### config.mk
export PLATFORM = ihp-sg13g2
export DESIGN_NAME = mem_port_arbiter
export DESIGN_NICKNAME = d
export VERILOG_FILES = /design/src/rtl/mem_arb_defs_pkg.sv /design/src/rtl/mem_arb_prio.sv /design/src/rtl/mem_port_arbiter.sv
export SDC_FILE = /design/constraint.sdc
export NUM_CORES = 1
export LEC_CHECK = 0
export ABC_AREA = 0
export BUFFER_PORTS_ARGS = -buffer_cell sg13g2_buf_1
export CAP_MARGIN = 20
export CORE_ASPECT_RATIO = 1.25
export CORE_MARGIN = 24
export CORE_UTILIZATION = 46
export CTS_CLUSTER_SIZE = 8
export DETAILED_ROUTE_END_ITERATION = 10
export GPL_TIMING_DRIVEN = 0
export PLACE_DENSITY = 0.91
export SLEW_MARGIN = 20
export SYNTH_ARGS = -nofsm -noshare
export SYNTH_HDL_FRONTEND = slang
export SYNTH_SLANG_ARGS = --single-unit
### constraint.sdc
create_clock -name i_clock -period 2.5 [get_ports i_clock]
set_input_delay 0.25 -clock i_clock [delete_from_list [all_inputs] [get_ports i_clock]]
set_output_delay 0.25 -clock i_clock [all_outputs]
set_load 0.03 [all_outputs]
### src/rtl/mem_arb_defs_pkg.sv
// rtl/mem_arb_defs_pkg.sv - shared encodings and constants for the memory port arbiter
package mem_arb_defs;

  // Top-level sequencing: LOAD while the boot loader owns the port, RUN afterwards.
  typedef enum logic {
    ST_LOAD = 1'b0,
    ST_RUN  = 1'b1
  } arb_state_t;

  // Which requester the read data returning next cycle belongs to.
  typedef enum logic [1:0] {
    OWN_NONE  = 2'd0,
    OWN_FETCH = 2'd1,
    OWN_DATA  = 2'd2
  } owner_t;

  // Load address of the boot image.
  localparam logic [31:0] BOOT_BASE = 32'h8002_0000;

  // Width of the fetch starvation counter; holds limits up to 15.
  localparam int CNT_W = 4;

endpackage

### src/rtl/mem_arb_prio.sv
// rtl/mem_arb_prio.sv - combinational fixed-priority grant with fetch starvation guard
module mem_arb_prio
  import mem_arb_defs::*;
#(
  parameter int STARVE_LIMIT = 4
) (
  input  arb_state_t       i_state,
  input  logic             i_fetch_req,
  input  logic             i_data_req,
  input  logic [CNT_W-1:0] i_starve_cnt,
  output logic             o_fetch_gnt,
  output logic             o_data_gnt
);

  localparam logic [CNT_W-1:0] LIMIT = CNT_W'(STARVE_LIMIT);

  // Data wins a conflict unless fetch has already lost LIMIT times in a row.
  always_comb begin
    o_fetch_gnt = 1'b0;
    o_data_gnt  = 1'b0;
    if (i_state == ST_RUN) begin
      if (i_fetch_req && i_data_req) begin
        if (i_starve_cnt >= LIMIT) begin
          o_fetch_gnt = 1'b1;
        end else begin
          o_data_gnt = 1'b1;
        end
      end else begin
        o_fetch_gnt = i_fetch_req;
        o_data_gnt  = i_data_req;
      end
    end
  end

endmodule

### src/rtl/mem_port_arbiter.sv
// rtl/mem_port_arbiter.sv - shares one mem_controller port between loader, fetch and data stage
module mem_port_arbiter
  import mem_arb_defs::*;
#(
  parameter int ADDR_W       = 32,
  parameter int DATA_W       = 32,
  parameter int STARVE_LIMIT = 4
) (
  input  logic              i_clock,
  input  logic              i_reset,
  input  logic [0:ADDR_W-1] i_load_addr,
  input  logic              i_load_wren,
  input  logic [0:DATA_W-1] i_load_wdata,
  input  logic              i_load_done,
  input  logic              i_fetch_req,
  input  logic [0:ADDR_W-1] i_fetch_addr,
  output logic              o_fetch_gnt,
  output logic              o_fetch_stall,
  output logic              o_fetch_rvalid,
  output logic [0:DATA_W-1] o_fetch_rdata,
  input  logic              i_data_req,
  input  logic              i_data_wren,
  input  logic [0:ADDR_W-1] i_data_addr,
  input  logic [0:DATA_W-1] i_data_wdata,
  output logic              o_data_gnt,
  output logic              o_data_rvalid,
  output logic [0:DATA_W-1] o_data_rdata,
  output logic [0:ADDR_W-1] o_mem_address,
  output logic              o_mem_wren,
  output logic [0:DATA_W-1] o_mem_data_in,
  input  logic [0:DATA_W-1] i_mem_data_out
);

  localparam logic [CNT_W-1:0] LIMIT = CNT_W'(STARVE_LIMIT);

  arb_state_t        r_state;
  arb_state_t        w_state_nxt;
  logic [CNT_W-1:0]  r_starve_cnt;
  logic [CNT_W-1:0]  w_starve_nxt;
  owner_t            r_owner;
  owner_t            w_owner_nxt;
  logic [0:DATA_W-1] r_fetch_rdata;
  logic [0:DATA_W-1] r_data_rdata;
  logic              w_fetch_gnt;
  logic              w_data_gnt;

  mem_arb_prio #(
    .STARVE_LIMIT(STARVE_LIMIT)
  ) u_prio (
    .i_state     (r_state),
    .i_fetch_req (i_fetch_req),
    .i_data_req  (i_data_req),
    .i_starve_cnt(r_starve_cnt),
    .o_fetch_gnt (w_fetch_gnt),
    .o_data_gnt  (w_data_gnt)
  );

  assign o_fetch_gnt   = w_fetch_gnt;
  assign o_data_gnt    = w_data_gnt;
  assign o_fetch_stall = (r_state == ST_LOAD) | (i_fetch_req & ~w_fetch_gnt);

  // State register: LOAD until the loader signals done, then RUN until reset.
  always_ff @(posedge i_clock or posedge i_reset) begin
    if (i_reset) begin
      r_state <= ST_LOAD;
    end else begin
      r_state <= w_state_nxt;
    end
  end

  // Next state: load_done only matters while still loading.
  always_comb begin
    w_state_nxt = r_state;
    if (r_state == ST_LOAD && i_load_done) begin
      w_state_nxt = ST_RUN;
    end
  end

  // Port mux: loader owns the port in LOAD; otherwise the granted requester, else idle zeros.
  always_comb begin
    o_mem_address = '0;
    o_mem_wren    = 1'b0;
    o_mem_data_in = '0;
    if (r_state == ST_LOAD) begin
      o_mem_address = i_load_addr;
      o_mem_wren    = i_load_wren;
      o_mem_data_in = i_load_wdata;
    end else if (w_data_gnt) begin
      o_mem_address = i_data_addr;
      o_mem_wren    = i_data_wren;
      o_mem_data_in = i_data_wdata;
    end else if (w_fetch_gnt) begin
      o_mem_address = i_fetch_addr;
    end
  end

  // Starvation count: consecutive cycles fetch waited behind data, saturating at the limit.
  always_comb begin
    w_starve_nxt = r_starve_cnt;
    if (w_fetch_gnt || !i_fetch_req) begin
      w_starve_nxt = '0;
    end else if (w_data_gnt && (r_starve_cnt < LIMIT)) begin
      w_starve_nxt = r_starve_cnt + 1'b1;
    end
  end

  // Remember who issued this cycle's read so next cycle's data is routed back to it.
  always_comb begin
    w_owner_nxt = OWN_NONE;
    if (w_data_gnt && !i_data_wren) begin
      w_owner_nxt = OWN_DATA;
    end else if (w_fetch_gnt) begin
      w_owner_nxt = OWN_FETCH;
    end
  end

  // Counter and response-owner registers; reset drops any read still in flight.
  always_ff @(posedge i_clock or posedge i_reset) begin
    if (i_reset) begin
      r_starve_cnt <= '0;
      r_owner      <= OWN_NONE;
    end else begin
      r_starve_cnt <= w_starve_nxt;
      r_owner      <= w_owner_nxt;
    end
  end

  // Hold registers keep each requester's last word while the other side is served.
  always_ff @(posedge i_clock or posedge i_reset) begin
    if (i_reset) begin
      r_fetch_rdata <= '0;
      r_data_rdata  <= '0;
    end else begin
      if (r_owner == OWN_FETCH) begin
        r_fetch_rdata <= i_mem_data_out;
      end
      if (r_owner == OWN_DATA) begin
        r_data_rdata <= i_mem_data_out;
      end
    end
  end

  // Response outputs: the owning side sees the memory word directly in its response cycle.
  always_comb begin
    o_fetch_rvalid = (r_owner == OWN_FETCH);
    o_data_rvalid  = (r_owner == OWN_DATA);
    o_fetch_rdata  = o_fetch_rvalid ? i_mem_data_out : r_fetch_rdata;
    o_data_rdata   = o_data_rvalid  ? i_mem_data_out : r_data_rdata;
  end

endmodule
; ---- Word level (Yosys, flattened, before mapping)
; Cells that the tools add are included.
; W data, S select, Z words.
[totals]
reg_bits = 71
output_inout_bits = 134
wordCells = 41
[classes]
addsub = 1
order_cmp = 2
n_eq_ne = 2
mux = 19
bitwise_logic = 4
n_reduce_logical = 8
[op_table]
columns = cell, count
row1 = $mux W32, 7
row2 = $mux W1, 9
row3 = $mux W4, 2
row4 = $add A4 B1 Y4 const B, 1
row5 = $ge A4 B3 Y1 const B, 1
row6 = $logic_and A1 B1 Y1, 4
row7 = $lt A4 B3 Y1 const B, 1
row8 = $eq A2 B1 Y1 const B, 1
row9 = $eq A2 B2 Y1 const B, 1
row10 = $logic_not A1 Y1, 2
row11 = $mux W2, 1
row12 = $not A1 Y1, 2
row13 = $reduce_bool A2 Y1, 1
row14 = $and A1 B1 Y1, 1
row15 = $logic_or A1 B1 Y1, 1
row16 = $or A1 B1 Y1, 1

; ---- Longest topological paths before layout
; Gate-level depths: netlist of run 1.
[logic_depth]
depth_word = 7
ltp_mapped = 6
ltp_nobuf = 3

; ---- Modules after synthesis
; From an unflattened synthesis of run 1, not the netlist that was laid out.
[hier_totals]
hier_cells = 360
hier_area_um2 = 6865.1
[modules_own_cells]
columns = module, instances, cells_each, area_per_inst_um2
row1 = mem_port_arbiter, 1, 355, 6819.7
row2 = mem_arb_prio, 1, 5, 45.4

; ---- Least setup slack after synthesis of run 1
; Ideal clock, no wire load.
[synth_path]
path_kind = input-to-output
start = input i_data_req
end = output o_mem_address[10] in the netlist's numbering
arrival_time_ns = 0.901
path_slack_ns = 1.349
cell_stages = 5
path_buffers = 3
path_cell_list = buf_2 > a21o_1 > buf_2 > buf_4 > o21ai_1
[synth_via]
elab_chain_len = 6
word_cells_on_any_way = 8
[synth_rtl]
columns = item, line
row1 = "start, declared", mem_port_arbiter.sv:21  ; input logic i_data_req,
row2 = $logic_and A1 B1 Y1, mem_arb_prio.sv:22  ; if (i_fetch_req && i_data_req) begin
row3 = $mux W1, mem_arb_prio.sv:22
row4 = $mux W1, mem_arb_prio.sv:21  ; if (i_state == ST_RUN) begin
row5 = $mux W32, mem_port_arbiter.sv:92  ; end else if (w_fetch_gnt) begin
row6 = $mux W32 (*), mem_port_arbiter.sv:88  ; end else if (w_data_gnt) begin
row7 = $mux W32 (*), mem_port_arbiter.sv:84  ; if (r_state == ST_LOAD) begin
row8 = "end, declared", mem_port_arbiter.sv:28  ; output logic [0:ADDR_W-1] o_mem_address,
; Every way passes the cells marked *; elsewhere a longest branch is shown, timed or not.

; ---- Worst setup path after layout of run 1
[layout_path]
start = register r_state
end = output o_mem_address[1] in the netlist's numbering
[layout_via]
elab_chain_len = 4
word_cells_on_any_way = 5
[layout_rtl]
columns = item, line
row1 = "start, declared", mem_port_arbiter.sv:36  ; arb_state_t r_state;
row2 = "start signal, assigned", mem_port_arbiter.sv:67  ; r_state <= w_state_nxt;
row3 = $mux W1, mem_arb_prio.sv:21
row4 = $mux W32, mem_port_arbiter.sv:92
row5 = $mux W32, mem_port_arbiter.sv:88
row6 = $mux W32 (*), mem_port_arbiter.sv:84
; Marks and branches as above.

==> results.ini, run 1 <==
[timing]
fin_worst_skew_ns = 0.00421
fanout_violations = 1
final-max-slew-violation-count = 0
worst_slew_pin_slew_ns = 0.248
relSlewSlack_pct = 90.1
period_needed_ns = 1.81
hold_viol = 0
fin_ws_ns = 0.691
rsz0062_at_grt = no
fmax_ghz = 0.553
setup_tns_ns = 0
finalCritPeriodShare_pct = 72.4
finalSetupViolations = 0

[clock_network]
insertion_delay_ns = 0.33
htreeDepth = 4
numCtsBuffers = 17
holdBufCountCts = 0
cts.sink_count = 71
clkSlewWorstSetupHoldPaths_ns = 0.03
ctsResizeCount = 0
cts_root_buf = buf_4
cts_setup_buffers = 0
clk_path_buf_depth = 2
cts_tree = built

[placed_design]
preCtsSetupSlack_ns = 0.961
finalWeightedCongestion = 0.646
dp.final_hpwl_mm = 23.1
place_inst = 768
port_buffers = 331
postPlaceCellArea_um2 = 9910

[worst_setup_path]
cp.required_ns = 2.25
cp.arrival_ns = 1.56
path_cells = buf_2 > buf_1 > buf_2 > buf_1 > and3_1 > a22oi_1 > o21ai_1 > buf_1
end_kind = output port
reg2reg_to = r_starve_cnt[2]$_DFFE_PP0P_
reg2reg_depth = 7
path_delay_family = buffers and inverters
crit_buf_inv = 5
ff2ff_setup_slack_ns = 1.30
reg2reg_from = r_state$_DFFE_PP0P_
critPathMaxStageDelay_ns = 0.20
startpoint_type = flop
crit_top_cell = buf_1
path_class = reg -> out
path_max_fanout = 8
cpMaxStageDelayCell = buf_1

[synthesis]
synth_nets = 594
synth_cell_type_count = 22
yosys_warnings = 1
yosysSeqAreaShare_pct = 48.3
yosys_register_bits = 71
netlist_area_um2 = 7200
syn_inst = 395
syn_avg_cell_area_um2 = 18.2

[global_routing]
antenna_found_initial = 0
grt_usage_pct = 11.5
grt_max_degree = 17
grt_first_pass_wirelength_mm = 37.8
grt.overflow.total = 0
grt_pass1_vias = 4575

[pwr]
power_density_nw_per_um2 = 325
power.leakage_nw = 386
ir_drop_mv = 5.26

[job]
drv_cap = 0

[cells_and_area]
diodes = 0
final_util_pct = 68.0
final_common_cell = buf_1
syn_to_final_growth_pct = 43.7
layout_common_cells = buf_1 (389), dfrbpq_1 (71), mux2_1 (65), inv_1 (47), nor2b_1 (36)
final_cells = 794
design_area_um2 = 10400
drive_above_1_share_pct = 4.66
final_nets = 986

[route]
drt_iter0_drc = 407
wl_per_cell_um = 33.2
ant_nets = 0
wl_metal4_mm = 1.36
metal2_length_mm = 12.8
route.detailed.drc = 0
wl_metal3_mm = 12.2
firstDrtPassIters = 5
vias = 4591
viasPerCell = 5.78
wl_mm = 26.4

[floorplan]
die_x_um = 160
die_y_um = 188
core-area_um2 = 15200
start_util_pct = 47.3
die_area_um2 = 30100
nWellTaps = 0
ioPinCount = 333
row_count = 36

[min_path]
hold_end = r_owner[1]$_DFF_PP0_
hold_path.class = in -> reg
hold_path_depth = 2
hold_path.startpoint = i_data_wren

[run_status]
status = finished, violations left
violations = max-fanout violations

-- metal layers --
metal	part of all wire [%]	global-route usage, %	vias up
Metal1	-	-	2223
Metal2	49	28.5	2145
Metal3	46	18.5	223
Metal4	5.1	0.192	0
Metal5	0	0	-
-- kinds of logic (layout without fill, tap and decap cells) --
family          count (synthesis)  after routing  synth area share [%]
mux                            65             65                  16.4
simple gates                   83             83                  12.0
flops                          71             71                  48.3
compound gates                102            102                  15.3
buf+inv                        74            473                  8.01
-- sequential cells by signal (all words and copies together) (netlist names) --
signal,flops
r_data_rdata,32
r_fetch_rdata,32
r_starve_cnt,4
r_owner,2
r_state,1
-- cells in the mapped netlist, drive strengths merged --
master | number | share of area (%)
a21o | 34 | 6.0
a21oi | 2 | 0.25
a22oi | 32 | 4.8
and2 | 1 | 0.13
and3 | 33 | 5.8
buf | 35 | 5.0
dfrbpq | 71 | 48
inv | 39 | 3.0
mux2 | 65 | 16
nand2 | 5 | 0.50
nand2b | 2 | 0.25
nand3 | 2 | 0.25
nand4 | 1 | 0.15
nor2 | 1 | 0.10
nor2b | 36 | 4.5
nor3 | 1 | 0.13
o21ai | 34 | 4.3
or2 | 1 | 0.13
-- cell type report --
type	instances	area, um2
Fill cell	684	4870
Sequential cell	71	3480
Multi-Input combinational cell	250	3150
Timing Repair Buffer	373	2710
Clock buffer	17	392
Buffer	35	363
Inverter	39	214
Clock inverter	9	49.0
-- how the worst max path moves through the flow --
stage                        start                         to  slack (ns)  depth (start not counted)
2_1_floorplan              i_reset  r_data_rdata[0]$_DFF_PP0_        0.80                          1
4_1_cts        r_state$_DFFE_PP0P_           o_mem_address[1]        0.67                          8
3_3_place_gp               i_reset  r_data_rdata[3]$_DFF_PP0_        0.45                          2
3_5_place_dp           i_fetch_req          o_mem_data_in[21]        0.96                          9
5_1_grt        r_state$_DFFE_PP0P_          o_mem_address[15]        0.54                          8
6_report       r_state$_DFFE_PP0P_           o_mem_address[1]        0.69                          8
-- report_power, final --
group	switching, mW	total, mW	internal [mW]
Sequential	0.0352	1.78	1.74
Combinational	0.493	0.779	0.286
Clock	0.313	0.805	0.492
Total	0.841	3.36	2.52
-- through the flow --
step	hold slack (ns)	total power, mW
detailed placement	0.289	2.57
global route	0.0281	3.48
floorplan	0.266	2.27
CTS	0.0470	3.38
global placement	0.278	2.53
finish	0.0514	3.36
No activity file was read; power rests on OpenSTA's default activity.
==> inputs of run 2 (changes only) <==
--- a/config.mk
+++ b/config.mk
@@ -10,11 +10,11 @@
 export CAP_MARGIN = 20
 export CORE_ASPECT_RATIO = 1.25
 export CORE_MARGIN = 24
-export CORE_UTILIZATION = 46
+export CORE_UTILIZATION = 43
 export CTS_CLUSTER_SIZE = 8
 export DETAILED_ROUTE_END_ITERATION = 10
 export GPL_TIMING_DRIVEN = 0
-export PLACE_DENSITY = 0.91
+export PLACE_DENSITY = 0.86
 export SLEW_MARGIN = 20
 export SYNTH_ARGS = -nofsm -noshare
 export SYNTH_HDL_FRONTEND = slang
==> constraint.sdc (replaced) <==
create_clock -name i_clock -period 1.8 [get_ports i_clock]
set_input_delay 0.18 -clock i_clock [delete_from_list [all_inputs] [get_ports i_clock]]
set_output_delay 0.18 -clock i_clock [all_outputs]
set_load 0.03 [all_outputs]
==> run 2 against run 1 <==
Compared with the run above: the flow still finishes with violations (max-fanout violations); worst setup slack got worse by 0.56 ns; critical endpoint is now o_mem_data_in[13]; highest routed layer unchanged; sequential cell count unchanged; count of clock-buffer cells in the layout unchanged; cell count increased by 0.25%.
==> results.ini, run 2 (synthesis gave the netlist of run 1 again) <==
[run_status]
status = finished, violations left
violations = max-fanout violations

[route]
viasPerCell = 5.68
ant_nets = 0
drt_iter0_drc = 270
wl_mm = 27.0
vias = 4523
wl_per_cell_um = 34.0
metal2_length_mm = 12.9
wl_metal3_mm = 13.0
wl_metal4_mm = 1.22
route.detailed.drc = 0
firstDrtPassIters = 5

[worst_setup_path]
reg2reg_depth = 5
end_kind = output port
reg2reg_to = r_fetch_rdata[19]$_DFF_PP0_
cp.arrival_ns = 1.49
path_class = reg -> out
ff2ff_setup_slack_ns = 0.64
reg2reg_from = r_owner[1]$_DFF_PP0_
startpoint = r_starve_cnt[2]$_DFFE_PP0P_
cp-endpoint = o_mem_data_in[13]
startpoint_type = flop
path_max_fanout = 8
cp.required_ns = 1.62

[placed_design]
dp.final_hpwl_mm = 23.2
preCtsSetupSlack_ns = 0.371
finalWeightedCongestion = 0.679
postPlaceCellArea_um2 = 9930
place_inst = 770
port_buffers = 331

[min_path]
hold_path.class = in -> reg

[cells_and_area]
final_nets = 988
final_common_cell = buf_1
final_cells = 796
drive_above_1_share_pct = 4.90
syn_to_final_growth_pct = 48.9
nFillCells = 750
design_area_um2 = 10700
reg.largest.list = r_data_rdata x32, r_fetch_rdata x32, r_starve_cnt x4
diodes = 0
layout_common_cells = buf_1 (389), dfrbpq_1 (71), mux2_1 (65), inv_1 (47), nor2b_1 (36)

[pwr]
p_total_mw = 5.45
p_comb_share_pct = 20.0
seqPwrFrac_pct = 45.4
power_switching_mw = 1.28
power.leakage_nw = 430
sw_frac_of_total_pct = 23.6
power.share.clock_pct = 34.6
cell_internal_pwr_mw = 4.16
power_density_nw_per_um2 = 508
ir_drop_mv = 10.8

[job]
drv_cap = 0

[timing]
hold_viol = 0
fmax_ghz = 0.599
finalCritPeriodShare_pct = 92.7
worst_slew_pin_slew_ns = 0.266
fin_ws_ns = 0.131
fin_worst_skew_ns = 0.00623
rsz0062_at_grt = no
period_needed_ns = 1.67
final-max-slew-violation-count = 0
whs_ns = 0.0606
relSlewSlack_pct = 89.4
finalSetupViolations = 0
fanout_violations = 1

[floorplan]
die_x_um = 164
ioPinCount = 333
row_count = 37
core-area_um2 = 16200
nWellTaps = 0
die_area_um2 = 31600
die_y_um = 193
start_util_pct = 44.5

[global_routing]
grt.overflow.total = 0
grt_max_degree = 17
grt_usage_pct = 11.3
antenna_found_initial = 0
grt_first_pass_wirelength_mm = 38.3
grt_pass1_vias = 4679

[clock_network]
cts_tree = built
holdBufCountCts = 0
numCtsBuffers = 17
cts.sink_count = 71
cts_root_buf = buf_8
insertion_delay_ns = 0.29
htreeDepth = 4
clk_path_buf_depth = 2
clkSlewWorstSetupHoldPaths_ns = 0.03

## run 2: worst max-delay path, stage by stage (launching register included)
cell      delay (ns)
dfrbpq_1        0.19
o21ai_1         0.10
buf_2           0.12
and3_1          0.15
buf_8           0.10
buf_8           0.07
buf_1           0.16
a21o_1          0.15
buf_1           0.16
## run 2: metal layers
metal	vias up	track usage, %	part of all wire (%)
Metal1	2231	-	-
Metal2	2114	26.7	48
Metal3	178	18.7	48
Metal4	0	0.487	4.5
Metal5	-	0	0
## run 2: cell type report
class / count / area, um2 / area share, %
sequential: 71 / 3480 / 32.4
multi-input combinational: 250 / 3150 / 29.4
timing repair buffer: 375 / 2730 / 25.4
clock buffer: 17 / 749 / 6.98
buffer: 35 / 363 / 3.38
inverter: 39 / 214 / 2.00
clock inverter: 9 / 49.0 / 0.457
## run 2: repair_timing
action                                  4_1_cts  5_1_grt
endpoints found under the setup margin        0       27
setup buffers                                 0        0
gates resized for setup                       0        2
## run 2: worst min path at each step
stage | start | end | cells past startpoint
final | i_data_wren | r_owner[1]$_DFF_PP0_ | 2
after global routing | i_load_done | r_state$_DFFE_PP0P_ | 2
after CTS | i_load_done | r_state$_DFFE_PP0P_ | 2
after detailed placement | r_starve_cnt[3]$_DFFE_PP0P_ | r_starve_cnt[3]$_DFFE_PP0P_ | 1
after global placement | r_starve_cnt[3]$_DFFE_PP0P_ | r_starve_cnt[3]$_DFFE_PP0P_ | 1
after floorplan | i_data_wren | r_owner[1]$_DFF_PP0_ | 1
## run 2: power by group through the flow
stage                     sequential [mW]  combinational [mW]  clock, mW
after detailed placement             2.49                1.08          0
final                                2.48                1.09       1.89
after CTS                            2.48                1.10       1.91
after floorplan                      2.47               0.678          0
after global placement               2.49                1.04          0
after global routing                 2.49                1.16       1.98
## run 2: per-stage QoR
stage	util, %	TNS [ns]
global route	66.3	0
floorplan	-	0
global placement	59.4	-13.51
detailed placement	61.4	0
CTS	66.3	0
finish	66.3	0
==> inputs of run 3 (changes only) <==
--- a/config.mk
+++ b/config.mk
@@ -11,10 +11,12 @@
 export CORE_ASPECT_RATIO = 1.25
 export CORE_MARGIN = 24
 export CORE_UTILIZATION = 43
+export CTS_CLUSTER_DIAMETER = 50
 export CTS_CLUSTER_SIZE = 8
 export DETAILED_ROUTE_END_ITERATION = 10
 export GPL_TIMING_DRIVEN = 0
 export PLACE_DENSITY = 0.86
+export REMOVE_ABC_BUFFERS = 1
 export SLEW_MARGIN = 20
 export SYNTH_ARGS = -nofsm -noshare
 export SYNTH_HDL_FRONTEND = slang
==> run 3 against run 2 <==
Compared with the run above: clock power barely moved; via count fell by 3.6%; register-to-register slack barely moved; the run still ends with max-fanout violations unresolved; combinational power barely moved; utilization fell by 0.90 points; die area did not move; non-clock buffer count fell by 16; sequential cell count did not move; count of clock-buffer cells in the layout did not move; cell count fell by 2.0%; largest cell class unchanged; design area fell by 1.4%.
==> results.ini, run 3 (synthesis gave the netlist of run 1 again) <==
[timing]
finalSetupViolations = 0
period_needed_ns = 1.68
hold_viol = 0
rsz0062_at_grt = no
fmax_ghz = 0.596
fin_worst_skew_ns = 0.00435
worst_slew_pin_slew_ns = 0.235
setup_tns_ns = 0
relSlewSlack_pct = 90.6
whs_ns = 0.0323
fanout_violations = 1
final-max-slew-violation-count = 0
finalCritPeriodShare_pct = 93.1

[clock_network]
insertion_delay_ns = 0.29
numCtsBuffers = 17
htreeDepth = 4
cts.sink_count = 71
cts_root_buf = buf_8
cts_tree = built
clkSlewWorstSetupHoldPaths_ns = 0.03
cts_setup_buffers = 0
clk_path_buf_depth = 2

[worst_setup_path]
path_max_fanout = 8
ff2ff_setup_slack_ns = 0.63
path_delay_family = buffers and inverters
reg2reg_from = r_owner[1]$_DFF_PP0_
cp.required_ns = 1.62
critPathMaxStageDelay_ns = 0.22
cp.arrival_ns = 1.50
cpMaxStageDelayCell = mux2_1
crit_buf_inv = 4
end_kind = output port
reg2reg_depth = 5
reg2reg_to = r_fetch_rdata[13]$_DFF_PP0_
startpoint_type = flop
path_class = reg -> out
path_cells = nand2b_1 > buf_1 > buf_2 > buf_2 > mux2_1 > buf_1

[global_routing]
grt_usage_pct = 10.9
antenna_found_initial = 0
grt_pass1_vias = 4527
grt_max_degree = 17
grt_first_pass_wirelength_mm = 36.8
grt.overflow.total = 0

[floorplan]
start_util_pct = 44.5
die_y_um = 193
row_count = 37
nWellTaps = 0
die_area_um2 = 31600
die_x_um = 164
core-area_um2 = 16200
ioPinCount = 333

[pwr]
power_density_nw_per_um2 = 514
p_total_mw = 5.44
power.leakage_nw = 435
ir_drop_mv = 7.43

[cells_and_area]
syn_to_final_growth_pct = 46.9
nFillCells = 767
diodes = 0
multi_input_area_um2 = 3150
final_nets = 972
reg.largest.list = r_data_rdata x32, r_fetch_rdata x32, r_starve_cnt x4
final_common_cell = buf_1
ff_latch_area_um2 = 3480
final_util_pct = 65.4
drive_above_1_share_pct = 7.44
layout_common_cells = buf_1 (355), dfrbpq_1 (70), mux2_1 (65), inv_1 (47), buf_2 (37)
design_area_um2 = 10600

[run_status]
status = finished, violations left
violations = max-fanout violations

[route]
firstDrtPassIters = 4
vias = 4361
wl_mm = 26.4
ant_nets = 0
viasPerCell = 5.59
wl_per_cell_um = 33.8
route.detailed.drc = 0
drt_iter0_drc = 322

[placed_design]
postPlaceCellArea_um2 = 9720
dp.final_hpwl_mm = 22.4
finalWeightedCongestion = 0.681
port_buffers = 332

[min_path]
hold_path_depth = 2
hold_end = r_owner[1]$_DFF_PP0_
hold_path.startpoint = i_data_wren
hold_path.class = in -> reg

[job]
drv_cap = 0

==> run 3: changes by cell type in the layout (fill, tap and decap cells not counted), sizes merged <==
| cell | change |
|---|---|
| buf | -16 |
==> run 3: how the worst max path moves through the flow <==
stage,startpoint,to,slack (ns),depth (start not counted)
floorplan,r_starve_cnt[2]$_DFFE_PP0P_,o_mem_data_in[0],-0.29,3
global placement,r_starve_cnt[2]$_DFFE_PP0P_,o_mem_data_in[12],-0.80,4
detailed placement,r_state$_DFFE_PP0P_,o_mem_address[6],0.05,10
CTS,r_owner[1]$_DFF_PP0_,o_fetch_rdata[13],0.009,6
global route,r_owner[1]$_DFF_PP0_,o_fetch_rdata[13],0.03,6
finish,r_owner[1]$_DFF_PP0_,o_fetch_rdata[13],0.12,6
==> run 3: power by group <==
group,switching (mW),internal (mW)
clock,0.538,1.34
sequential,0.0506,2.43
combinational,0.692,0.393
==> run 3: metrics by stage <==
stage	setup slack, ns	cells
final	0.124	780
after global routing	0.0269	780
after CTS	0.00878	782
after detailed placement	0.0493	757
after global placement	-0.803	692
after floorplan	-0.291	360
==> run 3: final cells by class <==
class | instances | area share [%]
Clock buffer | 17 | 7.08
Clock inverter | 9 | 0.463
Inverter | 39 | 2.02
Multi-Input combinational cell | 250 | 29.8
Sequential cell | 71 | 32.9
Timing Repair Buffer | 394 | 27.8
==> run 3: worst register-to-register path: stages (launching register included) <==
cell and delay, ns:
dfrbpq_1 0.18, nand2b_1 0.07, buf_1 0.17, buf_2 0.21
buf_2 0.20, mux2_1 0.22
==> run 3: metal layers <==
metal / GRT usage (%) / wire length, um / share of wire, % / vias to the layer above
Metal5: 0 / 9 / 0.034 / -
Metal4: 0.100 / 752 / 2.9 / 2
Metal3: 19.1 / 13400 / 51 / 144
Metal2: 24.8 / 12200 / 46 / 2021
Metal1: - / - / - / 2194
==> run 3: timing repair <==
item                                    CTS  global route
gates resized for setup                  22            20
gates cloned                              0             0
endpoints found under the setup margin   66            59
hold buffers                              0             0
